This design was run with modified .lib files in place of the original ASAP7 PDK's. Gate delays, capacitances and power were changed (see the excerpt below), so these are not the results of the original ASAP7. The PDK's .lef, .gds and wire RC files are unchanged.

[src/rtl/multicycle_controller.sv]
// multicycle_controller
//   Main controller for a multicycle RISC-V style datapath. It steps each
//   instruction through fetch, decode, execute, memory and writeback. It
//   waits on a memory ready handshake and can time that wait out. An
//   illegal opcode or a memory timeout sends it to a trap state that only
//   rst can leave.
//
// Ports
//   clk             in   system clock, rising edge
//   rst             in   asynchronous active-high reset
//   opCode          in   opcode field of the IR
//   mem_ready       in   memory completes the current request this cycle
//   PCWrite         out  unconditional PC load
//   PCWriteCond     out  PC load if the ALU zero flag is set
//   IRWrite         out  IR load
//   regFileWrite    out  register file write enable
//   regFileWriteSrc out  0 = ALU, 1 = memory, 2 = PC+4
//   ALUOverride     out  force the ALU to add
//   ALUSrcA         out  0 = PC, 1 = register
//   ALUSrcB         out  0 = register, 1 = immediate, 2 = constant 4
//   mem_req         out  memory request valid
//   mem_we          out  memory write (store)
//   mem_instr       out  request is an instruction fetch
//   trap            out  controller halted; sticky until rst
//   trap_cause      out  0 = none, 1 = illegal opcode, 2 = memory timeout
module multicycle_controller #(
    parameter int OPCODE_WIDTH    = 7,
    parameter int ALU_SRC_B_WIDTH = 2,
    parameter int MEM_TIMEOUT     = 15,
    parameter bit TIMEOUT_EN      = 1'b1
) (
    input  logic                       clk,
    input  logic                       rst,
    input  logic [OPCODE_WIDTH-1:0]    opCode,
    input  logic                       mem_ready,
    output logic                       PCWrite,
    output logic                       PCWriteCond,
    output logic                       IRWrite,
    output logic                       regFileWrite,
    output logic [1:0]                 regFileWriteSrc,
    output logic                       ALUOverride,
    output logic                       ALUSrcA,
    output logic [ALU_SRC_B_WIDTH-1:0] ALUSrcB,
    output logic                       mem_req,
    output logic                       mem_we,
    output logic                       mem_instr,
    output logic                       trap,
    output logic [1:0]                 trap_cause
);

    localparam logic [6:0] OP_ALU_REG = 7'b0110011;
    localparam logic [6:0] OP_ALU_IMM = 7'b0010011;
    localparam logic [6:0] OP_LOAD    = 7'b0000011;
    localparam logic [6:0] OP_STORE   = 7'b0100011;
    localparam logic [6:0] OP_BRANCH  = 7'b1100011;
    localparam logic [6:0] OP_JAL     = 7'b1101111;

    localparam logic [1:0] CAUSE_NONE    = 2'd0;
    localparam logic [1:0] CAUSE_ILLEGAL = 2'd1;
    localparam logic [1:0] CAUSE_TIMEOUT = 2'd2;

    localparam logic [8:0] TIMEOUT_LIMIT = 9'(MEM_TIMEOUT);

    typedef enum logic [3:0] {
        IDLE, FETCH, DECODE, EXEC_R, EXEC_I, EXEC_B, EXEC_J,
        MEM_RD, MEM_WR, WB_ALU, WB_MEM, TRAP
    } state_t;

    typedef struct packed {
        logic                       pc_write;
        logic                       pc_write_cond;
        logic                       reg_write;
        logic [1:0]                 reg_src;
        logic                       alu_override;
        logic                       alu_src_a;
        logic [ALU_SRC_B_WIDTH-1:0] alu_src_b;
        logic                       mem_req;
        logic                       mem_we;
        logic                       mem_instr;
        logic                       trap;
    } ctrl_t;

    // Moore output table. IRWrite and the fetch half of PCWrite are
    // not stored here because they are qualified by mem_ready.
    function automatic ctrl_t decode_ctrl(input state_t s);
        ctrl_t c;
        c = '0;
        case (s)
            FETCH: begin
                c.mem_req      = 1'b1;
                c.mem_instr    = 1'b1;
                c.alu_override = 1'b1;
                c.alu_src_b    = ALU_SRC_B_WIDTH'(2);
            end
            EXEC_R: c.alu_src_a = 1'b1;
            EXEC_I: begin
                c.alu_src_a = 1'b1;
                c.alu_src_b = ALU_SRC_B_WIDTH'(1);
            end
            EXEC_B: begin
                c.alu_src_a     = 1'b1;
                c.pc_write_cond = 1'b1;
            end
            EXEC_J: begin
                c.reg_write    = 1'b1;
                c.reg_src      = 2'd2;
                c.pc_write     = 1'b1;
                c.alu_src_b    = ALU_SRC_B_WIDTH'(1);
                c.alu_override = 1'b1;
            end
            MEM_RD: c.mem_req = 1'b1;
            MEM_WR: begin
                c.mem_req = 1'b1;
                c.mem_we  = 1'b1;
            end
            WB_ALU: c.reg_write = 1'b1;
            WB_MEM: begin
                c.reg_write = 1'b1;
                c.reg_src   = 2'd1;
            end
            TRAP:    c.trap = 1'b1;
            default: ;
        endcase
        return c;
    endfunction

    state_t     state;
    state_t     nxt_state;
    logic [1:0] cause_q;
    logic [1:0] nxt_cause;
    logic [7:0] wait_cnt;
    ctrl_t      ctrl_q;

    logic [6:0] op_low;
    logic       op_upper_zero;
    logic       timed_out;

    assign op_low = opCode[6:0];

    // Wider opcodes are legal only when the bits above the low 7 are zero.
    generate
        if (OPCODE_WIDTH > 7) begin : g_wide_op
            assign op_upper_zero = ~|opCode[OPCODE_WIDTH-1:7];
        end else begin : g_narrow_op
            assign op_upper_zero = 1'b1;
        end
    endgenerate

    // The timeout fires on the low cycle that would bring the counter to
    // MEM_TIMEOUT. If mem_ready is high on that same cycle, the request
    // completes and no trap is raised.
    assign timed_out = TIMEOUT_EN && !mem_ready &&
                       (({1'b0, wait_cnt} + 9'd1) >= TIMEOUT_LIMIT);

    // NOTE: every variable gets a default before the case so that no path
    // leaves it unassigned, which would infer a latch.
    always_comb begin
        nxt_state = state;
        nxt_cause = cause_q;
        case (state)
            IDLE: nxt_state = FETCH;
            FETCH: begin
                if (mem_ready) begin
                    nxt_state = DECODE;
                end else if (timed_out) begin
                    nxt_state = TRAP;
                    nxt_cause = CAUSE_TIMEOUT;
                end
            end
            DECODE: begin
                if (!op_upper_zero) begin
                    nxt_state = TRAP;
                    nxt_cause = CAUSE_ILLEGAL;
                end else begin
                    case (op_low)
                        OP_ALU_REG:                    nxt_state = EXEC_R;
                        OP_ALU_IMM, OP_LOAD, OP_STORE: nxt_state = EXEC_I;
                        OP_BRANCH:                     nxt_state = EXEC_B;
                        OP_JAL:                        nxt_state = EXEC_J;
                        default: begin
                            nxt_state = TRAP;
                            nxt_cause = CAUSE_ILLEGAL;
                        end
                    endcase
                end
            end
            EXEC_R: nxt_state = WB_ALU;
            EXEC_I: begin
                if (op_low == OP_LOAD)       nxt_state = MEM_RD;
                else if (op_low == OP_STORE) nxt_state = MEM_WR;
                else                         nxt_state = WB_ALU;
            end
            EXEC_B, EXEC_J, WB_ALU, WB_MEM: nxt_state = FETCH;
            MEM_RD: begin
                if (mem_ready) begin
                    nxt_state = WB_MEM;
                end else if (timed_out) begin
                    nxt_state = TRAP;
                    nxt_cause = CAUSE_TIMEOUT;
                end
            end
            MEM_WR: begin
                if (mem_ready) begin
                    nxt_state = FETCH;
                end else if (timed_out) begin
                    nxt_state = TRAP;
                    nxt_cause = CAUSE_TIMEOUT;
                end
            end
            TRAP:    nxt_state = TRAP;
            default: nxt_state = IDLE;
        endcase
    end

    // Outputs are registered from the next state, so each output flop holds
    // the decode of the state being entered and cannot glitch on opCode.
    // NOTE: sequential state uses non-blocking assignments so that every
    // flop samples values from before the edge, whatever the statement order.
    always_ff @(posedge clk or posedge rst) begin
        if (rst) begin
            state    <= IDLE;
            cause_q  <= CAUSE_NONE;
            wait_cnt <= '0;
            ctrl_q   <= '0;
        end else begin
            state   <= nxt_state;
            cause_q <= nxt_cause;
            ctrl_q  <= decode_ctrl(nxt_state);
            // Staying in a wait state means mem_ready was low, so count.
            // Any other move, including entering a wait state, clears.
            if ((state == FETCH || state == MEM_RD || state == MEM_WR) &&
                nxt_state == state) begin
                if (wait_cnt != 8'hFF) wait_cnt <= wait_cnt + 8'd1;
            end else begin
                wait_cnt <= '0;
            end
        end
    end

    // Fetch completes in the cycle that mem_ready is seen.
    assign IRWrite         = ctrl_q.mem_instr & mem_ready;
    assign PCWrite         = ctrl_q.pc_write | (ctrl_q.mem_instr & mem_ready);
    assign PCWriteCond     = ctrl_q.pc_write_cond;
    assign regFileWrite    = ctrl_q.reg_write;
    assign regFileWriteSrc = ctrl_q.reg_src;
    assign ALUOverride     = ctrl_q.alu_override;
    assign ALUSrcA         = ctrl_q.alu_src_a;
    assign ALUSrcB         = ctrl_q.alu_src_b;
    assign mem_req         = ctrl_q.mem_req;
    assign mem_we          = ctrl_q.mem_we;
    assign mem_instr       = ctrl_q.mem_instr;
    assign trap            = ctrl_q.trap;
    assign trap_cause      = cause_q;

endmodule
[config.mk]
export PLATFORM = asap7
export DESIGN_NAME = multicycle_controller
export DESIGN_NICKNAME = d
export VERILOG_FILES = /design/src/rtl/multicycle_controller.sv
export SDC_FILE = /design/constraint.sdc
export NUM_CORES = 1
export LEC_CHECK = 0
export BC_NLDM_LIB_FILES = /design/modified/asap7sc7p5t_AO_RVT_FF_nldm_211120.lib /design/modified/asap7sc7p5t_INVBUF_RVT_FF_nldm_220122.lib /design/modified/asap7sc7p5t_OA_RVT_FF_nldm_211120.lib /design/modified/asap7sc7p5t_SIMPLE_RVT_FF_nldm_211120.lib /design/modified/asap7sc7p5t_SEQ_RVT_FF_nldm_220123.lib
export BUFFER_PORTS_ARGS = -buffer_cell BUFx3_ASAP7_75t_R
export CORE_MARGIN = 2
export CORE_UTILIZATION = 52
export CORNER = BC
export CTS_BUF_LIST = BUFx4_ASAP7_75t_R BUFx8_ASAP7_75t_R
export DETAILED_ROUTE_END_ITERATION = 6
export MAX_ROUTING_LAYER = M5
export PLACE_DENSITY = 0.79
export SLEW_MARGIN = 10
export SYNTH_ARGS = -nofsm -noshare
export SYNTH_HDL_FRONTEND = slang
export SYNTH_SLANG_ARGS = --single-unit
[constraint.sdc]
# times in ps, capacitances in fF
create_clock -name clk -period 180 [get_ports clk]
set_input_delay 27 -clock clk [delete_from_list [all_inputs] [get_ports clk]]
set_output_delay 27 -clock clk [all_outputs]
set_load 5 [all_outputs]
[asap7_excerpts/config.mk]
# Excerpt of asap7/config.mk
# A value set with ?= is a default, which the design's own settings replace.
export DONT_USE_CELLS          = *x1p*_ASAP7* *xp*_ASAP7*
export DONT_USE_CELLS          += SDF* ICG*
export MIN_ROUTING_LAYER       ?= M2
export MIN_CLK_ROUTING_LAYER   ?= M4
export MAX_ROUTING_LAYER       ?= M7
[asap7_excerpts/tech.lef]
# Excerpt of asap7/lef/asap7_tech_1x_201209.lef
LAYER M2
  TYPE ROUTING ;
  DIRECTION HORIZONTAL ;
  WIDTH 0.018 ;
  PITCH 0.045 0.036 ;
END M2
LAYER M3
  TYPE ROUTING ;
  DIRECTION VERTICAL ;
  PITCH 0.036 ;
  WIDTH 0.018 ;
END M3
LAYER M4
  TYPE ROUTING ;
  DIRECTION HORIZONTAL ;
  PITCH 0.048 ;
  WIDTH 0.024 ;
END M4
LAYER M5
  TYPE ROUTING ;
  DIRECTION VERTICAL ;
  PITCH 0.048 ;
  WIDTH 0.024 ;
END M5
LAYER M6
  TYPE ROUTING ;
  DIRECTION HORIZONTAL ;
  PITCH 0.064 ;
  WIDTH 0.032 ;
END M6
LAYER M7
  TYPE ROUTING ;
  DIRECTION VERTICAL ;
  PITCH 0.064 ;
  WIDTH 0.032 ;
  TYPE ROUTING ;
  DIRECTION VERTICAL ;
END M7
# Excerpt of asap7/lef/asap7sc7p5t_28_R_1x_220121a.lef
SITE asap7sc7p5t
  CLASS CORE ;
  SIZE 0.054 BY 0.270 ;
END asap7sc7p5t
[asap7_excerpts/setRC.tcl]
# Excerpt of asap7/setRC.tcl
# kohm/um and fF/um, for estimates until the routed wires are extracted.
set_layer_rc -layer M2 -resistance 4.62311E-02 -capacitance 1.84542E-01
set_layer_rc -layer M3 -resistance 3.63251E-02 -capacitance 1.53955E-01
set_layer_rc -layer M4 -resistance 2.03083E-02 -capacitance 1.89434E-01
set_layer_rc -layer M5 -resistance 1.93005E-02 -capacitance 1.71593E-01
set_layer_rc -layer M6 -resistance 1.18619E-02 -capacitance 1.76146E-01
set_layer_rc -layer M7 -resistance 1.25311E-02 -capacitance 1.47030E-01
set_wire_rc -signal -resistance 3.23151E-02 -capacitance 1.73323E-01
set_wire_rc -clock -resistance 5.13971E-02 -capacitance 1.44549E-01
[asap7_excerpts/modified/cells.lib]
/* Modified .lib (not the original ASAP7 values) */
/* Excerpt of the modified library that the flow read. Cells: for some kinds of gate, the type with
   the most total area after synthesis of run 1. Some cells of the worst setup path after synthesis
   of run 1 are included. Some of that path's arcs have their delay table, with only the index
   points near the path's slews and loads. Of an arc's conditions, only those that set its delay on
   the path are kept. Further tables are examples, with their first few index points only. Units and
   nominal conditions, the same in each file, are given once. Other cells, attributes and tables are
   omitted. */
/* /design/modified/asap7sc7p5t_AO_RVT_FF_nldm_211120.lib (modified) */
library (asap7sc7p5t_AO_RVT_FF_nldm_211120) {
  delay_model : table_lookup;
  capacitive_load_unit (1,ff);
  leakage_power_unit : "1pW";
  time_unit : "1ps";
  voltage_unit : "1V";
  input_threshold_pct_fall : 50;
  input_threshold_pct_rise : 50;
  nom_voltage : 0.77;
  output_threshold_pct_fall : 50;
  output_threshold_pct_rise : 50;
  slew_lower_threshold_pct_fall : 10;
  slew_lower_threshold_pct_rise : 10;
  slew_upper_threshold_pct_fall : 90;
  slew_upper_threshold_pct_rise : 90;
  lu_table_template (delay_template_7x7_x1) {
    variable_1 : input_net_transition;
    variable_2 : total_output_net_capacitance;
  }
  cell (AO211x2_ASAP7_75t_R) {
    area : 0.23328;
    pin (Y) {
      direction : output;
      function : "(A1 * A2) + (B) + (C)";
      timing () {
        related_pin : "A2";
        timing_sense : positive_unate;
        timing_type : combinational;
        cell_rise (delay_template_7x7_x1) {
          index_1 ("5, 10, 20");
          index_2 ("1.44, 2.88");
          values ( \
            "23.5072, 26.6678", \
            "24.5997, 27.7687", \
            "26.8054, 29.9584" \
          );
        }
      }
    }
    pin (A1) {
      direction : input;
      capacitance : 1.07896;
    }
    pin (A2) {
      direction : input;
      capacitance : 1.02242;
    }
    pin (B) {
      direction : input;
      capacitance : 0.976087;
    }
    pin (C) {
      direction : input;
      capacitance : 1.01959;
    }
  }
  cell (AO221x2_ASAP7_75t_R) {
    area : 0.16038;
    pin (Y) {
      direction : output;
      function : "(A1 * A2) + (B1 * B2) + (C)";
      timing () {
        related_pin : "C";
        timing_sense : positive_unate;
        timing_type : combinational;
        when : "(A1 * !A2 * B1 * !B2)";
        cell_fall (delay_template_7x7_x1) {
          index_1 ("5, 10");
          index_2 ("1.44, 2.88");
          values ( \
            "29.7034, 33.1276", \
            "31.0169, 34.4383" \
          );
        }
      }
    }
    pin (A1) {
      direction : input;
      capacitance : 0.56586;
    }
    pin (A2) {
      direction : input;
      capacitance : 0.528583;
    }
    pin (B1) {
      direction : input;
      capacitance : 0.616279;
    }
    pin (B2) {
      direction : input;
      capacitance : 0.580101;
    }
    pin (C) {
      direction : input;
      capacitance : 0.576718;
    }
  }
  cell (AOI21x1_ASAP7_75t_R) {
    area : 0.11664;
    leakage_power () {
      value : 74.3292;
    }
    pin (Y) {
      direction : output;
      function : "(!A1 * !B) + (!A2 * !B)";
    }
    pin (A1) {
      direction : input;
      capacitance : 1.33897;
    }
    pin (A2) {
      direction : input;
      capacitance : 1.17695;
    }
    pin (B) {
      direction : input;
      capacitance : 1.34095;
    }
  }
  cell (AOI221x1_ASAP7_75t_R) {
    area : 0.20412;
    pin (Y) {
      direction : output;
      function : "(!A1 * !B1 * !C) + (!A1 * !B2 * !C) + (!A2 * !B1 * !C) + (!A2 * !B2 * !C)";
      timing () {
        related_pin : "B1";
        timing_sense : negative_unate;
        timing_type : combinational;
        when : "(A1 * !A2 * B2 * !C)";
        cell_rise (delay_template_7x7_x1) {
          index_1 ("5, 10, 20");
          index_2 ("2.88, 5.76");
          values ( \
            "20.677, 33.3164", \
            "22.0836, 34.7497", \
            "24.8037, 37.5201" \
          );
        }
      }
    }
    pin (A1) {
      direction : input;
      capacitance : 1.05372;
    }
    pin (A2) {
      direction : input;
      capacitance : 1.00409;
    }
    pin (B1) {
      direction : input;
      capacitance : 1.0563;
    }
    pin (B2) {
      direction : input;
      capacitance : 1.01217;
    }
    pin (C) {
      direction : input;
      capacitance : 1.02961;
    }
  }
}
/* /design/modified/asap7sc7p5t_INVBUF_RVT_FF_nldm_220122.lib (modified) */
library (asap7sc7p5t_INVBUF_RVT_FF_nldm_211120) {
  lu_table_template (delay_template_7x7_x1) {
    variable_1 : input_net_transition;
    variable_2 : total_output_net_capacitance;
  }
  power_lut_template (power_template_7x7_x1) {
    variable_1 : input_transition_time;
    variable_2 : total_output_net_capacitance;
  }
  cell (BUFx6f_ASAP7_75t_R) {
    area : 0.1458;
    leakage_power () {
      value : 161.777;
    }
    pin (Y) {
      direction : output;
      function : "A";
      timing () {
        related_pin : "A";
        timing_sense : positive_unate;
        timing_type : combinational;
        cell_rise (delay_template_7x7_x1) {
          index_1 ("5, 10, 20");
          index_2 ("2.88, 5.76, 11.52");
          values ( \
            "11.0678, 12.7495, 15.6576", \
            "12.6276, 14.3008, 17.1837", \
            "15.1375, 16.8301, 19.7255" \
          );
        }
      }
    }
    pin (A) {
      direction : input;
      capacitance : 1.31983;
    }
  }
  cell (INVx1_ASAP7_75t_R) {
    area : 0.04374;
    leakage_power () {
      value : 21.5267;
    }
    pin (Y) {
      direction : output;
      function : "!A";
      timing () {
        related_pin : "A";
        timing_sense : negative_unate;
        timing_type : combinational;
        cell_rise (delay_template_7x7_x1) {
          index_1 ("5, 10, 20");
          index_2 ("0.72, 1.44, 2.88");
          values ( \
            "3.1918, 4.40543, 6.78193", \
            "4.1001, 5.43889, 7.80468", \
            "5.38553, 7.16385, 9.96607" \
          );
        }
      }
      internal_power () {
        related_pin : "A";
        rise_power (power_template_7x7_x1) {
          index_1 ("5, 10");
          index_2 ("0.72, 1.44");
          values ( \
            "0.249782, 0.257253", \
            "0.240498, 0.244994" \
          );
        }
      }
    }
    pin (A) {
      direction : input;
      capacitance : 0.813622;
    }
  }
}
/* /design/modified/asap7sc7p5t_OA_RVT_FF_nldm_211120.lib (modified) */
library (asap7sc7p5t_OA_RVT_FF_nldm_211120) {
  lu_table_template (delay_template_7x7_x1) {
    variable_1 : input_net_transition;
    variable_2 : total_output_net_capacitance;
  }
  cell (OA21x2_ASAP7_75t_R) {
    area : 0.10206;
    leakage_power () {
      value : 134.968;
    }
    pin (Y) {
      direction : output;
      function : "(A1 * B) + (A2 * B)";
      timing () {
        related_pin : "B";
        timing_sense : positive_unate;
        timing_type : combinational;
        when : "(A1 * !A2)";
        cell_rise (delay_template_7x7_x1) {
          index_1 ("20, 40, 80");
          index_2 ("2.88, 5.76, 11.52");
          values ( \
            "21.4773, 25.8598, 33.8223", \
            "24.3251, 28.7729, 36.8195", \
            "28.3808, 32.8934, 40.9589" \
          );
        }
      }
    }
    pin (A1) {
      direction : input;
      capacitance : 0.624541;
    }
    pin (A2) {
      direction : input;
      capacitance : 0.654975;
    }
    pin (B) {
      direction : input;
      capacitance : 0.642684;
    }
  }
}
/* /design/modified/asap7sc7p5t_SIMPLE_RVT_FF_nldm_211120.lib (modified) */
library (asap7sc7p5t_SIMPLE_RVT_FF_nldm_250407) {
  lu_table_template (delay_template_7x7) {
    variable_1 : input_net_transition;
    variable_2 : total_output_net_capacitance;
  }
  power_lut_template (power_template_7x7) {
    variable_1 : input_transition_time;
    variable_2 : total_output_net_capacitance;
  }
  cell (AND2x2_ASAP7_75t_R) {
    area : 0.08748;
    cell_leakage_power : 55.7476;
    leakage_power () {
      value : 55.7476;
    }
    pin (Y) {
      direction : output;
      function : "(A * B)";
      internal_power () {
        related_pin : "B";
        rise_power (power_template_7x7) {
          index_1 ("5, 10");
          index_2 ("1.44, 2.88, 5.76");
          values ( \
            "1.04523, 1.08013, 1.11373", \
            "1.02942, 1.05993, 1.09693" \
          );
        }
      }
    }
    pin (A) {
      direction : input;
      capacitance : 0.542906;
    }
    pin (B) {
      direction : input;
      capacitance : 0.553931;
    }
  }
  cell (AND5x1_ASAP7_75t_R) {
    area : 0.11664;
    pin (Y) {
      direction : output;
      function : "(A * B * C * D * E)";
      timing () {
        related_pin : "E";
        timing_sense : positive_unate;
        timing_type : combinational;
        cell_fall (delay_template_7x7) {
          index_1 ("20, 40, 80");
          index_2 ("5.76, 11.52, 23.04");
          values ( \
            "29.3084, 40.9044, 63.8907", \
            "34.3325, 45.9368, 68.9199", \
            "41.5579, 53.1989, 76.1967" \
          );
        }
      }
    }
    pin (A) {
      direction : input;
      capacitance : 0.54315;
    }
    pin (B) {
      direction : input;
      capacitance : 0.500197;
    }
    pin (C) {
      direction : input;
      capacitance : 0.498841;
    }
    pin (D) {
      direction : input;
      capacitance : 0.498532;
    }
    pin (E) {
      direction : input;
      capacitance : 0.537989;
    }
  }
  cell (NAND2x1_ASAP7_75t_R) {
    area : 0.08748;
    cell_leakage_power : 69.3717;
    leakage_power () {
      value : 69.3717;
    }
    pin (Y) {
      direction : output;
      function : "(!A) + (!B)";
      timing () {
        related_pin : "A";
        timing_sense : negative_unate;
        timing_type : combinational;
        cell_rise (delay_template_7x7) {
          index_1 ("5, 10");
          index_2 ("0.72, 1.44, 2.88");
          values ( \
            "7.59984, 9.56206, 13.3763", \
            "9.2061, 11.18, 15.0203" \
          );
        }
      }
    }
    pin (A) {
      direction : input;
      capacitance : 1.06819;
    }
    pin (B) {
      direction : input;
      capacitance : 1.06974;
    }
  }
  cell (NOR2x1_ASAP7_75t_R) {
    area : 0.08748;
    cell_leakage_power : 39.4507;
    leakage_power () {
      value : 39.4507;
    }
    pin (Y) {
      direction : output;
      function : "(!A * !B)";
    }
    pin (A) {
      direction : input;
      capacitance : 1.00228;
    }
    pin (B) {
      direction : input;
      capacitance : 1.01585;
    }
  }
  cell (NOR3x2_ASAP7_75t_R) {
    area : 0.2916;
    pin (Y) {
      direction : output;
      function : "(!A * !B * !C)";
      timing () {
        related_pin : "A";
        timing_sense : negative_unate;
        timing_type : combinational;
        cell_fall (delay_template_7x7) {
          index_1 ("10, 20, 40");
          index_2 ("2.88, 5.76, 11.52");
          values ( \
            "10.3334, 13.9909, 21.0021", \
            "12.9023, 17.0631, 24.1377", \
            "16.2969, 21.6924, 30.2635" \
          );
        }
      }
    }
    pin (A) {
      direction : input;
      capacitance : 2.66843;
    }
    pin (B) {
      direction : input;
      capacitance : 2.6086;
    }
    pin (C) {
      direction : input;
      capacitance : 2.42133;
    }
  }
  cell (OR3x1_ASAP7_75t_R) {
    area : 0.08748;
    cell_leakage_power : 44.4121;
    leakage_power () {
      value : 44.4121;
    }
    pin (Y) {
      direction : output;
      function : "(A) + (B) + (C)";
      timing () {
        related_pin : "A";
        timing_sense : positive_unate;
        timing_type : combinational;
        cell_rise (delay_template_7x7) {
          index_1 ("5, 10, 20");
          index_2 ("0.72, 1.44, 2.88");
          values ( \
            "6.29088, 7.60164, 10.0585", \
            "7.17709, 8.4895, 10.951", \
            "8.38757, 9.71888, 12.2141" \
          );
        }
      }
    }
    pin (A) {
      direction : input;
      capacitance : 0.712528;
    }
    pin (B) {
      direction : input;
      capacitance : 0.668374;
    }
    pin (C) {
      direction : input;
      capacitance : 0.704432;
    }
  }
  cell (TIEHIx1_ASAP7_75t_R) {
    area : 0.04374;
    cell_leakage_power : 0.527556;
    leakage_power () {
      value : 0.527556;
    }
    pin (H) {
      direction : output;
      function : "1";
    }
  }
  cell (XOR2x2_ASAP7_75t_R) {
    area : 0.16038;
    cell_leakage_power : 123.022;
    leakage_power () {
      value : 123.022;
    }
    pin (Y) {
      direction : output;
      function : "(A * !B) + (!A * B)";
      timing () {
        related_pin : "A";
        timing_sense : non_unate;
        timing_type : combinational;
        cell_rise (delay_template_7x7) {
          index_1 ("5, 10");
          index_2 ("1.44, 2.88");
          values ( \
            "20.6544, 22.966", \
            "21.9664, 24.2817" \
          );
        }
      }
    }
    pin (A) {
      direction : input;
      capacitance : 0.85641;
    }
    pin (B) {
      direction : input;
      capacitance : 0.930296;
    }
  }
}
/* /design/modified/asap7sc7p5t_SEQ_RVT_FF_nldm_220123.lib (modified) */
library (asap7sc7p5t_SEQ_RVT_FF_nldm_220123) {
  lu_table_template (delay_template_7x7) {
    variable_1 : input_net_transition;
    variable_2 : total_output_net_capacitance;
  }
  power_lut_template (passive_power_template_7x1) {
    variable_1 : input_transition_time;
  }
  cell (DFFASRHQNx1_ASAP7_75t_R) {
    area : 0.37908;
    leakage_power () {
      value : 122.029;
    }
    pin (QN) {
      direction : output;
      function : "IQN";
      timing () {
        related_pin : "CLK";
        timing_sense : non_unate;
        timing_type : rising_edge;
        cell_rise (delay_template_7x7) {
          index_1 ("5, 10");
          index_2 ("2.88, 5.76, 11.52");
          values ( \
            "29.6355, 35.8294, 46.3657", \
            "30.6134, 36.806, 47.366" \
          );
        }
      }
    }
    pin (CLK) {
      direction : input;
      capacitance : 0.392459;
      internal_power () {
        when : "(!D * !RESETN * !SETN * !QN)";
        rise_power (passive_power_template_7x1) {
          index_1 ("5, 10, 20");
          values ( \
            "0.431505, 0.425261, 0.419214" \
          );
        }
      }
    }
    pin (D) {
      direction : input;
      capacitance : 0.486275;
    }
    pin (RESETN) {
      direction : input;
      capacitance : 0.626269;
    }
    pin (SETN) {
      direction : input;
      capacitance : 0.908279;
    }
    ff (IQN,IQNN) {
      clear : "!SETN";
      clocked_on : "CLK";
      next_state : "!D";
      preset : "!RESETN";
    }
  }
}
# results with the modified .lib
# Yosys cells after proc, flatten, opt, wreduce, memory -nomap -nowiden
# Index checks and enable logic that the tools add are counted.
word_totals:
  wordCells: 94
  in_bits: 10
  reg_bits: 27
classes:
  eq_ne: 33
  n_reduce_logical: 17
  n_addsub: 2
  order_cmp: 1
  n_mux: 25
  bitwise_logic: 2
ops:
  columns: ["cell", "count"]
  rows:
  - ["$eq A4 B3 Y1 const B", 8]
  - ["$eq A4 B4 Y1 const B", 8]
  - ["$pmux W4 S8", 1]
  - ["$mux W4", 5]
  - ["$mux W8", 2]
  - ["$pmux W4 S4", 1]
  - ["$reduce_or A3 Y1", 5]
  - ["$eq A7 B6 Y1 const B", 2]
  - ["$eq A7 B7 Y1 const B", 2]
  - ["$eq A4 B2 Y1 const B", 3]
  - ["$pmux W2 S2", 3]
  - ["$mux W1", 10]
  - ["$add A8 B1 Y9 const B", 1]
  - ["$ge A9 B4 Y1 const B", 1]
  - ["$add A8 B1 Y8 const B", 1]
  - ["$eq A4 B1 Y1 const B", 2]
  - ["$ne A8 B8 Y1 const B", 1]
  - ["$eq A7 B2 Y1 const B", 1]
  - ["$eq A7 B5 Y1 const B", 1]
  - ["$mux W2", 3]
  - ["$reduce_or A6 Y1", 1]
  - ["$reduce_or A5 Y1", 1]
  - ["$eq A4 B4 Y1", 1]
  - ["$logic_not A4 Y1", 1]
  - ["other kinds (10)", 15]

# Depth between registers and ports, before layout
# Gate-level depths: netlist of run 1.
depth:
  ltp_word: 9
  mapped_depth: 8
  mapped_depth_nobuf: 7

# Least setup slack after synthesis of run 1
# OpenSTA, ideal clock, no wires.
synth_path:
  path_kind: "reg-to-reg"
  start: "register wait_cnt[1]"
  end: "register ctrl_q (netlist bit mem_req)"
  required_ps: 170.5
  t_arrival_ps: 170.7
  stages_incl_launch_ff: 7
  slack_ps: -0.2
  path_cell_list: "DFFASRHQNx1 NOR3x2 AND5x1 AO221x2 AOI221x1 OA21x2 AO211x2"
synth_via:
  elab_chain_cells: 9
  elab_cells_between_ends: 13
synth_lines:
  columns: ["element", "line", "source"]
  rows:
  - ["start, declared", "131", "logic [7:0] wait_cnt;"]
  - ["start signal, assigned", "233", "if (wait_cnt != 8'hFF) wait_cnt <= wait_cnt + 8'd1;"]
  - ["$add A8 B1 Y9 (*)", "153", "(({1'b0, wait_cnt} + 9'd1) >= TIMEOUT_LIMIT);"]
  - ["$ge A9 B4 Y1 (*)", "153", null]
  - ["$logic_and A1 B1 Y1 (*)", "152", "assign timed_out = TIMEOUT_EN && !mem_ready &&"]
  - ["$mux W4 (*)", "165, 197, 205", null]
  - ["$mux W4 (on tied branches)", "163, 195, 203", null]
  - ["$pmux W4 S8 (*)", "160", "case (state)"]
  - ["$eq A4 B1 Y1, or another cell as far along", "88", "case (s)"]
  - ["$reduce_or A3 Y1 (no line) (*)", null, null]
  - ["$mux W1 (*)", "88", null]
  - ["end signal, assigned", "228", "ctrl_q <= decode_ctrl(nxt_state);"]
  - ["end, declared", "132", "ctrl_t ctrl_q;"]
# Mark *: on every way between the ends. The rest lies on a longest branch, timed or not.
# A chain may end at the register's enable or synchronous reset.

# Worst setup path after layout of run 1
layout_path:
  start: "register state[0]"
  end: "register ctrl_q (netlist bit mem_req)"
layout_via:
  elab_chain_cells: 6
  elab_cells_between_ends: 23
layout_lines:
  columns: ["element", "line", "source"]
  rows:
  - ["start, declared", "127", "state_t state;"]
  - ["start signal, assigned", "226", "state <= nxt_state;"]
  - ["$eq A4 B3 Y1, or another cell as far along", "160", null]
  - ["$reduce_or A5 Y1 (no line), or another cell as far along", null, null]
  - ["$pmux W4 S8 (*)", "160", null]
  - ["$eq A4 B1 Y1, or another cell as far along", "88", null]
  - ["$reduce_or A3 Y1 (no line) (*)", null, null]
  - ["$mux W1 (*)", "88", null]
# Marks and branches as above.

# The excerpt's cells in the synthesized netlist of run 1
synth_cells_by_type:
  columns: ["cell", "count", "area_um2"]
  rows:
  - ["DFFASRHQNx1", 21, 7.961]
  - ["AND2x2", 14, 1.225]
  - ["INVx1", 20, 0.875]
  - ["OR3x1", 8, 0.700]
  - ["OA21x2", 6, 0.612]
  - ["BUFx6f", 4, 0.583]
  - ["AOI21x1", 4, 0.467]
  - ["NAND2x1", 4, 0.350]
  - ["NOR2x1", 4, 0.350]
  - ["XOR2x2", 2, 0.321]
  - ["NOR3x2", 1, 0.292]
  - ["AND5x1", 2, 0.233]
  - ["AO211x2", 1, 0.233]
  - ["AOI221x1", 1, 0.204]
  - ["AO221x2", 1, 0.160]
  - ["TIEHIx1", 1, 0.044]
  - ["other types (23)", 47, 5.001]
  - ["all cells", 141, 19.610]

# Cell delays on the worst setup path before layout of run 1
# OpenSTA, ideal clock, no wires.
synth_path_start:
  path_kind: "reg-to-reg"
  launch_clk_at_ps: 0.0
synth_path_arcs:
  columns: ["cell", "pins", "edges", "in_slew_ps", "load_cap_fF", "arc_delay_ps"]
  rows:
  - ["DFFASRHQNx1", "CLK -> QN", "rise -> rise", 0.0, 5.34, 34.0]
  - ["NOR3x2", "A -> Y", "rise -> fall", 26.5, 3.99, 15.8]
  - ["AND5x1", "E -> Y", "fall -> fall", 20.6, 0.58, 19.0]
  - ["AO221x2", "C -> Y", "fall -> fall", 5.3, 1.06, 28.9]
  - ["AOI221x1", "B1 -> Y", "fall -> rise", 10.8, 3.28, 24.1]
  - ["OA21x2", "B -> Y", "rise -> rise", 41.2, 3.47, 25.4]
  - ["AO211x2", "A2 -> Y", "rise -> rise", 15.2, 0.49, 23.6]
synth_path_end:
  t_arrival_ps: 170.7
  required_ps: 170.5
  slack_ps: -0.2

# results with the modified .lib
==> results of run 1 <==
-- final cells by class --
type	count	area, um2
Inverter	22	0.9914
Sequential cell	21	7.961
Fill cell	160	9.812
Tap cell	44	1.283
Multi-Input combinational cell	90	9.754
Timing Repair Buffer	53	4.797
Tie cell	21	0.9185
Clock buffer	4	0.4082
-- worst paths after layout --
kind                       depth (start not counted)                        end
max in group asynchronous                          2     regFileWrite$_DFF_PP0_
min reg2reg                                        1  trap_cause[1]$_DFFE_PP0P_
min                                                2      wait_cnt[1]$_DFF_PP0_
min in group clk                                   1  trap_cause[1]$_DFFE_PP0P_
max reg2reg                                        6          mem_req$_DFF_PP0_
max                                                6          mem_req$_DFF_PP0_
-- report_power, final --
| part | switching [mW] | internal [mW] | total, mW | leakage [nW] |
|---|---|---|---|---|
| combinational | 0.277 | 0.468 | 0.745 | 8.86 |
| sequential | 0.0417 | 0.271 | 0.313 | 1.44 |
| clock | 0.0440 | 0.0939 | 0.138 | 0.189 |
| total | 0.362 | 0.833 | 1.20 | 10.5 |
-- critical path, cell delays in order (launching register included) --
cell and delay, ps:
DFFASRHQNx1 36, BUFx2 21, NOR2x1 8, AO221x2 30, AOI221x1 28, OA21x2 27, AO211x2 25
-- metal layers --
| metal | wire length (um) | track usage | vias to the layer above |
|---|---|---|---|
| M7 | 0 | - | - |
| M6 | 0 | - | 0 |
| M5 | 15 | 0.01078 | 0 |
| M4 | 29 | 0.02174 | 20 |
| M3 | 221 | 0.1096 | 68 |
| M2 | 138 | 0.08741 | 800 |
| M1 | - | - | 600 |
-- timing repair --
item                                    CTS  global route
endpoints found under the setup margin    3             5
gates resized for setup                   0             2
pin swaps                                 1             3
setup buffers                             0             1
-- cells by family after synthesis --
family / count (synthesis) / synth area share
simple gates: 56 / 0.2818
other cells: 1 / 0.002230
compound gates: 31 / 0.1911
buf+inv: 29 / 0.09442
xor+xnor: 3 / 0.02454
flops: 21 / 0.4059
-- state kept, by name, summed over array words and instances, names as in the netlist --
register and flops:
mem_we 1, ALUSrcA 1, PCWriteCond 1, regFileWrite 1
ALUOverride 1, mem_req 1, trap 1, ALUSrcB 2
wait_cnt 4, state 4, ctrl_q 1, trap_cause 2
regFileWriteSrc 1
-- synth_stat cells (all sizes together) --
master and instances:
AND3 7, TIEHI 1, OAI22 1, OA21 6, AOI21 4, OAI21 4
AO21 6, NOR3 2, BUF 7, XOR2 2, AND2 14, AND4 6
OR3 9, DFFASRHQN 21, AOI22 1, AO221 2, AND5 2, NOR2 5
OR2 3, AO32 1, XNOR2 1, AO22 2, AO211 1, INV 22
AOI221 1, NAND2 4, OR4 4, OA211 2
-- stage by stage --
step           cells  hold slack [ps]
4_1_cts          254            8.414
6_report         255            7.142
2_1_floorplan    161            27.80
3_5_place_dp     250            29.67
5_1_grt          255            8.236
3_3_place_gp     250            28.73
==> flow_summary_export.csv, run 1 <==
group,metric,value,unit
run_status,status,"finished with violations",
run_status,violations,"setup timing",
place,port_buffers,25,
worst_hold_path,hold_path.class,"primary input to asynchronous set/reset pin",
timing,tightestPinTransition,64.82,ps
place,gp_congestion,0.6024,
detailed_routing,ant_nets,0,
cells_and_area,antenna_cells,0,
setup_path,start_kind,"register",
flow_run,maxCapViolCount,0,
detailed_routing,num_vias,1488,
timing,rsz0062_at_grt,"yes",
setup_path,worst_setup_path_end_kind,"register",
floorplan,design.die.area,102.8,um2
place,place_worst_setup_slack,-5.500,ps
detailed_routing,route.detailed.drc,0,
timing,period_minus_slack,185.5,ps
floorplan,num_rows,22,
logic_synthesis,syn_avg_cell_area,0.1391,um2
floorplan,start_util,0.5459,
logic_synthesis,ys_seq_elements,21,
setup_path,cp.arrival,214,ps
grt,grt_max_degree,22,
setup_path,worstSetupPathType,"register to register",
clock_network,cts_tree,"built",
clock_network,cts.reportedPaths.clkPinSlew,15,ps
logic_synthesis,ys_types,39,
detailed_routing,first_pass_iters,3,
clock_network,h-tree-depth,1,
timing,setup_slack,-5.528,ps
pwr,total_power,1.195,mW
clock_network,cts_buffer_depth,2,
timing,period_share,1.031,
cells_and_area,fin_util,0.7269,
timing,fmax,5.390,GHz
grt,gr-total-overflow,0,
timing,hold_viol,0,
setup_path,r2r_slack,-6,ps
cells_and_area,layout_common_cells,"49 x BUFx3, 21 x DFFASRHQNx1, 21 x TIEHIx1",
logic_synthesis,yosys.area.top_type,"DFFASRHQNx1",
grt,grt_pass1_wl,639,um
logic_synthesis,synth_area_leaders,"DFFASRHQNx1 41%, AND2x2 6.2%, INVx1 4.5%",
clock_network,clkSinkCount,21,
detailed_routing,detail_route.wl_per_cell,1.588,um
clock_network,cts_buffers,3,
pwr,leakage,10.49,nW
floorplan,die-height,10.14,um
logic_synthesis,synth_warnings,1,
detailed_routing,drt-initial-drc-count,26,
setup_path,path_max_fanout,6,
timing,setup-violations-final,3,
pwr,power_density,45770,nW/um2
floorplan,ios,26,
logic_synthesis,synth_top_area_share,0.4059,
logic_synthesis,netlist_instances,141,
clock_network,clockRootBuffer,"BUFx4",
floorplan,coreArea,35.93,um2
detailed_routing,viasPerCell,5.835,
logic_synthesis,yosysSeqAreaShare,0.4059,
setup_path,crit_start,"state[0]$_DFF_PP0_",
timing,fin_tns_setup,-9.265,ps
timing,timing.slew.headroom,0.7974,
place,dpl_cell_area,25.57,um2
cells_and_area,nNetsFinal,222,
timing,drv_slew,0,
cells_and_area,layout_commonest_cell,"BUFx3",
cells_and_area,areaGrowthSynthToFinish,33.16,%
grt,grt_use_total,0.06232,
setup_path,worstPathRequired,209,ps
grt,grt_pass1_vias,1480,
logic_synthesis,netlist_area,19.61,um2
cells_and_area,drive_above_1_share,0.4597,
clock_network,insertion_delay,38,ps
timing,fin_skew,1.734,ps
clock_network,postCtsHoldBufs,0,
setup_path,r2r_start,"state[0]$_DFF_PP0_",
cells_and_area,stdcell_area,26.11,um2
detailed_routing,routed_wl,405,um
floorplan,die_w,10.14,um
place,hpwl,340.8,um
pwr,ir_drop,14.96,mV
Power figures use the tool's default switching activity.
==> run 2: changes to the inputs <==
--- a/config.mk
+++ b/config.mk
@@ -8,12 +8,12 @@
 export BC_NLDM_LIB_FILES = /design/modified/asap7sc7p5t_AO_RVT_FF_nldm_211120.lib /design/modified/asap7sc7p5t_INVBUF_RVT_FF_nldm_220122.lib /design/modified/asap7sc7p5t_OA_RVT_FF_nldm_211120.lib /design/modified/asap7sc7p5t_SIMPLE_RVT_FF_nldm_211120.lib /design/modified/asap7sc7p5t_SEQ_RVT_FF_nldm_220123.lib
 export BUFFER_PORTS_ARGS = -buffer_cell BUFx3_ASAP7_75t_R
 export CORE_MARGIN = 2
-export CORE_UTILIZATION = 52
+export CORE_UTILIZATION = 50
 export CORNER = BC
 export CTS_BUF_LIST = BUFx4_ASAP7_75t_R BUFx8_ASAP7_75t_R
 export DETAILED_ROUTE_END_ITERATION = 6
 export MAX_ROUTING_LAYER = M5
-export PLACE_DENSITY = 0.79
+export PLACE_DENSITY = 0.74
 export SLEW_MARGIN = 10
 export SYNTH_ARGS = -nofsm -noshare
 export SYNTH_HDL_FRONTEND = slang
==> constraint.sdc (replaced) <==
# times in ps, capacitances in fF
create_clock -name clk -period 230 [get_ports clk]
set_input_delay 34.5 -clock clk [delete_from_list [all_inputs] [get_ports clk]]
set_output_delay 34.5 -clock clk [all_outputs]
set_load 5 [all_outputs]
# results with the modified .lib
==> flow_summary_export.csv, run 2 (synthesized netlist as in run 1, its figures left out) <==
group,metric,value,unit
grt,grt_pass1_wl,612,um
detailed_routing,ant_nets,0,
setup_path,crit_chain,"XNOR2x2 > AND3x1 > OA21x2 > AO221x1 > OA211x2 > AO22x2",
flow_run,maxCapViolCount,0,
timing,rsz0062_at_grt,"no",
grt,grt_max_degree,22,
grt,grt_use_total,0.05542,
setup_path,worstSetupPathType,"register to register",
detailed_routing,detail_route.wl_per_cell,1.601,um
place,gp_congestion,0.5471,
timing,tightestPinTransition,63.77,ps
clock_network,cts_buffers,3,
clock_network,clockRootBuffer,"BUFx4",
cells_and_area,areaGrowthSynthToFinish,20.67,%
setup_path,r2r_start,"state[1]$_DFF_PP0_",
cells_and_area,layout_commonest_cell,"BUFx3",
timing,timing.slew.headroom,0.8007,
setup_path,cp.arrival,236,ps
setup_path,crit_path_max_incr_delay,44,ps
grt,grt_pass1_vias,1345,
clock_network,cts_resized,0,
cells_and_area,nNetsFinal,195,
timing,period_minus_slack,206.0,ps
floorplan,start_util,0.5316,
run_status,status,"finished clean",
timing,setup_slack,24.01,ps
setup_path,timing.critical_path.buf_inv,0,
place,hpwl,304.5,um
setup_path,worst_setup_path_end_kind,"register",
place,port_buffers,25,
setup_path,r2r_slack,24,ps
clock_network,cts_tree,"built",
floorplan,die-height,10.26,um
setup_path,start_kind,"register",
timing,fmax,4.855,GHz
setup_path,worst_path_max_delay_cell,"DFFASRHQNx1",
cells_and_area,fin_util,0.6415,
pwr,total_power,0.8450,mW
floorplan,design.die.area,105.3,um2
setup_path,worstPathRequired,260,ps
detailed_routing,routed_wl,365,um
timing,period_share,0.8956,
cells_and_area,layout_common_cells,"26 x BUFx3, 21 x DFFASRHQNx1, 21 x TIEHIx1",
cells_and_area,drive_above_1_share,0.3804,
worst_hold_path,hold_path.class,"primary input to asynchronous set/reset pin",
floorplan,die_w,10.26,um
grt,gr-total-overflow,0,
timing,drv_slew,0,
detailed_routing,viasPerCell,6.105,
clock_network,postCtsHoldBufs,0,
clock_network,insertion_delay,37,ps
setup_path,path_max_fanout,12,
detailed_routing,num_vias,1392,
detailed_routing,route.detailed.drc,0,
pwr,ir_drop,11.31,mV
floorplan,ios,26,
pwr,power_density,35710,nW/um2
place,place_worst_setup_slack,25.55,ps
timing,fin_tns_setup,0,ps
pwr,leakage,8.825,nW
cells_and_area,stdcell_area,23.66,um2
clock_network,post-cts-setup-buffers,0,
detailed_routing,drt-initial-drc-count,9,
detailed_routing,first_pass_iters,2,
clock_network,clkSinkCount,21,
place,dpl_cell_area,23.18,um2
floorplan,num_rows,22,
setup_path,cp_top_family,"compound AO/OA/AOI/OAI gates",
timing,fin_skew,1.969,ps
floorplan,coreArea,36.89,um2
timing,hold_viol,0,
clock_network,cts_buffer_depth,2,
cells_and_area,biggestRegsByFlops,"state x4, wait_cnt x4",
setup_path,crit_start,"state[1]$_DFF_PP0_",
clock_network,h-tree-depth,1,
clock_network,cts.reportedPaths.clkPinSlew,15,ps
setup_path,reg2regPathDepth,6,
setup_path,r2r-end,"regFileWrite$_DFF_PP0_",
cells_and_area,antenna_cells,0,
timing,setup-violations-final,0,
run 2: cell count changes in the layout (fill, tap and decap cells not counted):
cell and delta:
BUFx4 -1, BUFx8 +1, BUFx2 -1, BUFx3 -23, BUFx6f -3
run 2: layer usage:
metal,vias to the layer above,GRT usage,part of all wire,wire length (um)
M5,0,0.007252,0.027,10
M2,755,0.07514,0.31,113
M4,17,0.02415,0.10,37
M7,-,-,0,0
M1,546,-,-,-
M3,74,0.09827,0.56,203
M6,0,-,0,0
run 2: report_power, final:
part / switching, mW / internal, mW / total [mW]
Sequential: 0.0454 / 0.212 / 0.257
Combinational: 0.189 / 0.275 / 0.463
Clock: 0.0343 / 0.0897 / 0.124
run 2: cell type report:
class                           instances  area, um2
Clock buffer                            4     0.4811
Fill cell                             208      13.22
Inverter                               22     0.9914
Multi-Input combinational cell         90      9.754
Sequential cell                        21      7.961
Tap cell                               44      1.283
Tie cell                               21     0.9185
Timing Repair Buffer                   26      2.274
run 2: worst max-delay path by stage:
stage / to / cells past startpoint
2_1_floorplan: mem_req$_DFF_PP0_ / 6
3_3_place_gp: regFileWrite$_DFF_PP0_ / 6
3_5_place_dp: regFileWrite$_DFF_PP0_ / 6
4_1_cts: regFileWrite$_DFF_PP0_ / 6
5_1_grt: regFileWrite$_DFF_PP0_ / 6
6_report: regFileWrite$_DFF_PP0_ / 6
run 2: metrics by stage:
| step | hold slack [ps] | cells |
|---|---|---|
| 3_3_place_gp | 28.67 | 224 |
| 4_1_cts | 16.13 | 228 |
| 5_1_grt | 16.14 | 228 |
| 2_1_floorplan | 27.80 | 161 |
| 6_report | 14.98 | 228 |
| 3_5_place_dp | 29.60 | 224 |
==> run 3: changes to the inputs <==
--- a/config.mk
+++ b/config.mk
@@ -7,11 +7,12 @@
 export LEC_CHECK = 0
 export BC_NLDM_LIB_FILES = /design/modified/asap7sc7p5t_AO_RVT_FF_nldm_211120.lib /design/modified/asap7sc7p5t_INVBUF_RVT_FF_nldm_220122.lib /design/modified/asap7sc7p5t_OA_RVT_FF_nldm_211120.lib /design/modified/asap7sc7p5t_SIMPLE_RVT_FF_nldm_211120.lib /design/modified/asap7sc7p5t_SEQ_RVT_FF_nldm_220123.lib
 export BUFFER_PORTS_ARGS = -buffer_cell BUFx3_ASAP7_75t_R
+export CAP_MARGIN = 20
 export CORE_MARGIN = 2
 export CORE_UTILIZATION = 50
 export CORNER = BC
-export CTS_BUF_LIST = BUFx4_ASAP7_75t_R BUFx8_ASAP7_75t_R
 export DETAILED_ROUTE_END_ITERATION = 6
+export GPL_TIMING_DRIVEN = 0
 export MAX_ROUTING_LAYER = M5
 export PLACE_DENSITY = 0.74
 export SLEW_MARGIN = 10
# results with the modified .lib
==> flow_summary_export.csv, run 3 (synthesized netlist as in run 1, its figures left out) <==
group,metric,value,unit
grt,grt_use_total,0.05675,
pwr,total_power,0.8541,mW
cells_and_area,layout_commonest_cell,"BUFx3",
detailed_routing,drt-m2-wl,117,um
cells_and_area,seq_area,7.961,um2
cells_and_area,fillers,197,
cells_and_area,layout_common_cells,"26 x BUFx3, 21 x DFFASRHQNx1, 21 x TIEHIx1",
clock_network,cts.reportedPaths.clkPinSlew,20,ps
detailed_routing,wl_m3,205,um
flow_run,maxCapViolCount,0,
clock_network,postCtsHoldBufs,0,
detailed_routing,first_pass_iters,2,
timing,period_minus_slack,195.5,ps
grt,grt_pass1_wl,613,um
place,hpwl,310.9,um
detailed_routing,route.detailed.drc,0,
timing,period_share,0.8501,
grt,grt_pass1_vias,1393,
run_status,status,"finished clean",
detailed_routing,ant_nets,0,
clock_network,cts_buffer_depth,2,
floorplan,start_util,0.5316,
setup_path,worstSetupPathType,"register to register",
cells_and_area,areaGrowthSynthToFinish,23.87,%
cells_and_area,multi_input_area,9.754,um2
clock_network,post-cts-setup-buffers,0,
setup_path,crit_start,"wait_cnt[1]$_DFF_PP0_",
floorplan,ios,26,
floorplan,num_rows,22,
detailed_routing,viasPerCell,5.974,
place,gp_congestion,0.5592,
timing,rsz0062_at_grt,"no",
cells_and_area,nNetsFinal,201,
setup_path,start_kind,"register",
setup_path,worst_setup_path_end_kind,"register",
timing,setup-violations-final,0,
cells_and_area,drive_above_1_share,0.4000,
detailed_routing,num_vias,1398,
setup_path,cp.arrival,219,ps
timing,hold_viol,0,
cells_and_area,antenna_cells,0,
timing,tightestPinTransition,65.19,ps
clock_network,clkSinkCount,21,
detailed_routing,wl_m4,34,um
timing,timing.slew.headroom,0.7963,
worst_hold_path,hold_path.class,"primary input to asynchronous set/reset pin",
clock_network,cts_buffers,3,
cells_and_area,biggestRegsByFlops,"state x4, wait_cnt x4",
clock_network,insertion_delay,33,ps
timing,drv_slew,0,
floorplan,die_w,10.26,um
timing,fmax,5.115,GHz
detailed_routing,drt-initial-drc-count,49,
setup_path,worstPathRequired,254,ps
setup_path,r2r_start,"wait_cnt[1]$_DFF_PP0_",
setup_path,path_max_fanout,6,
detailed_routing,detail_route.wl_per_cell,1.585,um
pwr,power_density,35160,nW/um2
clock_network,cts_resized,0,
floorplan,design.die.area,105.3,um2
timing,fin_tns_setup,0,ps
detailed_routing,routed_wl,371,um
clock_network,clockRootBuffer,"BUFx2",
grt,gr-total-overflow,0,
clock_network,cts_tree,"built",
clock_network,h-tree-depth,1,
pwr,ir_drop,11.39,mV
timing,fin_skew,2.878,ps
floorplan,coreArea,36.89,um2
grt,grt_max_degree,22,
pwr,leakage,9.297,nW
floorplan,die-height,10.26,um
place,port_buffers,25,
[run 3: area by class of cell]
cell class,instances,area share
inverter,22,0.04082
clock buffer,4,0.01381
sequential,21,0.3277
buffer,7,0.03541
tap,44,0.05282
timing repair buffer,25,0.09004
multi-input combinational,90,0.4016
tie,21,0.03782
[run 3: worst paths after layout]
check / to / slack (ps) / cells after the start
worst min-delay path: wait_cnt[1]$_DFF_PP0_ / 19 / 2
max in group asynchronous: state[1]$_DFF_PP0_ / 199 / 2
worst min register to register: trap_cause[1]$_DFFE_PP0P_ / 29 / 1
min in group clk: trap_cause[1]$_DFFE_PP0P_ / 29 / 1
worst max-delay path: mem_req$_DFF_PP0_ / 34 / 6
worst max register to register: mem_req$_DFF_PP0_ / 34 / 6
[run 3: worst max-delay path: stages (launching register included)]
cell and delay [ps]:
DFFASRHQNx1 38, NOR3x2 17, AND5x1 20, AO221x2 30
AOI221x1 28, OA21x2 27, AO211x2 24
[run 3: layer usage]
layer,track usage,share of wire,vias up
M7,-,0,-
M6,-,0,0
M5,0.01183,0.038,0
M4,0.02452,0.092,20
M3,0.09855,0.55,70
M2,0.07568,0.32,750
M1,-,-,558
[run 3: where the power goes]
| group | switching, mW | total (mW) | internal, mW |
|---|---|---|---|
| sequential | 0.0248 | 0.236 | 0.211 |
| clock | 0.0343 | 0.0840 | 0.0498 |
| combinational | 0.215 | 0.534 | 0.320 |
[run 3: metrics by stage]
stage	setup WS, ps	util	hold WS, ps	area [um2]	std cells
after global routing	29.94	0.6585	18.76	24.29	234
after global placement	35.39	0.6494	28.78	23.95	230
after floorplan	49.82	-	27.80	20.48	161
after CTS	35.00	0.6585	20.03	24.29	234
after detailed placement	34.21	0.6494	29.26	23.95	230
final	34.49	0.6585	19.10	24.29	234
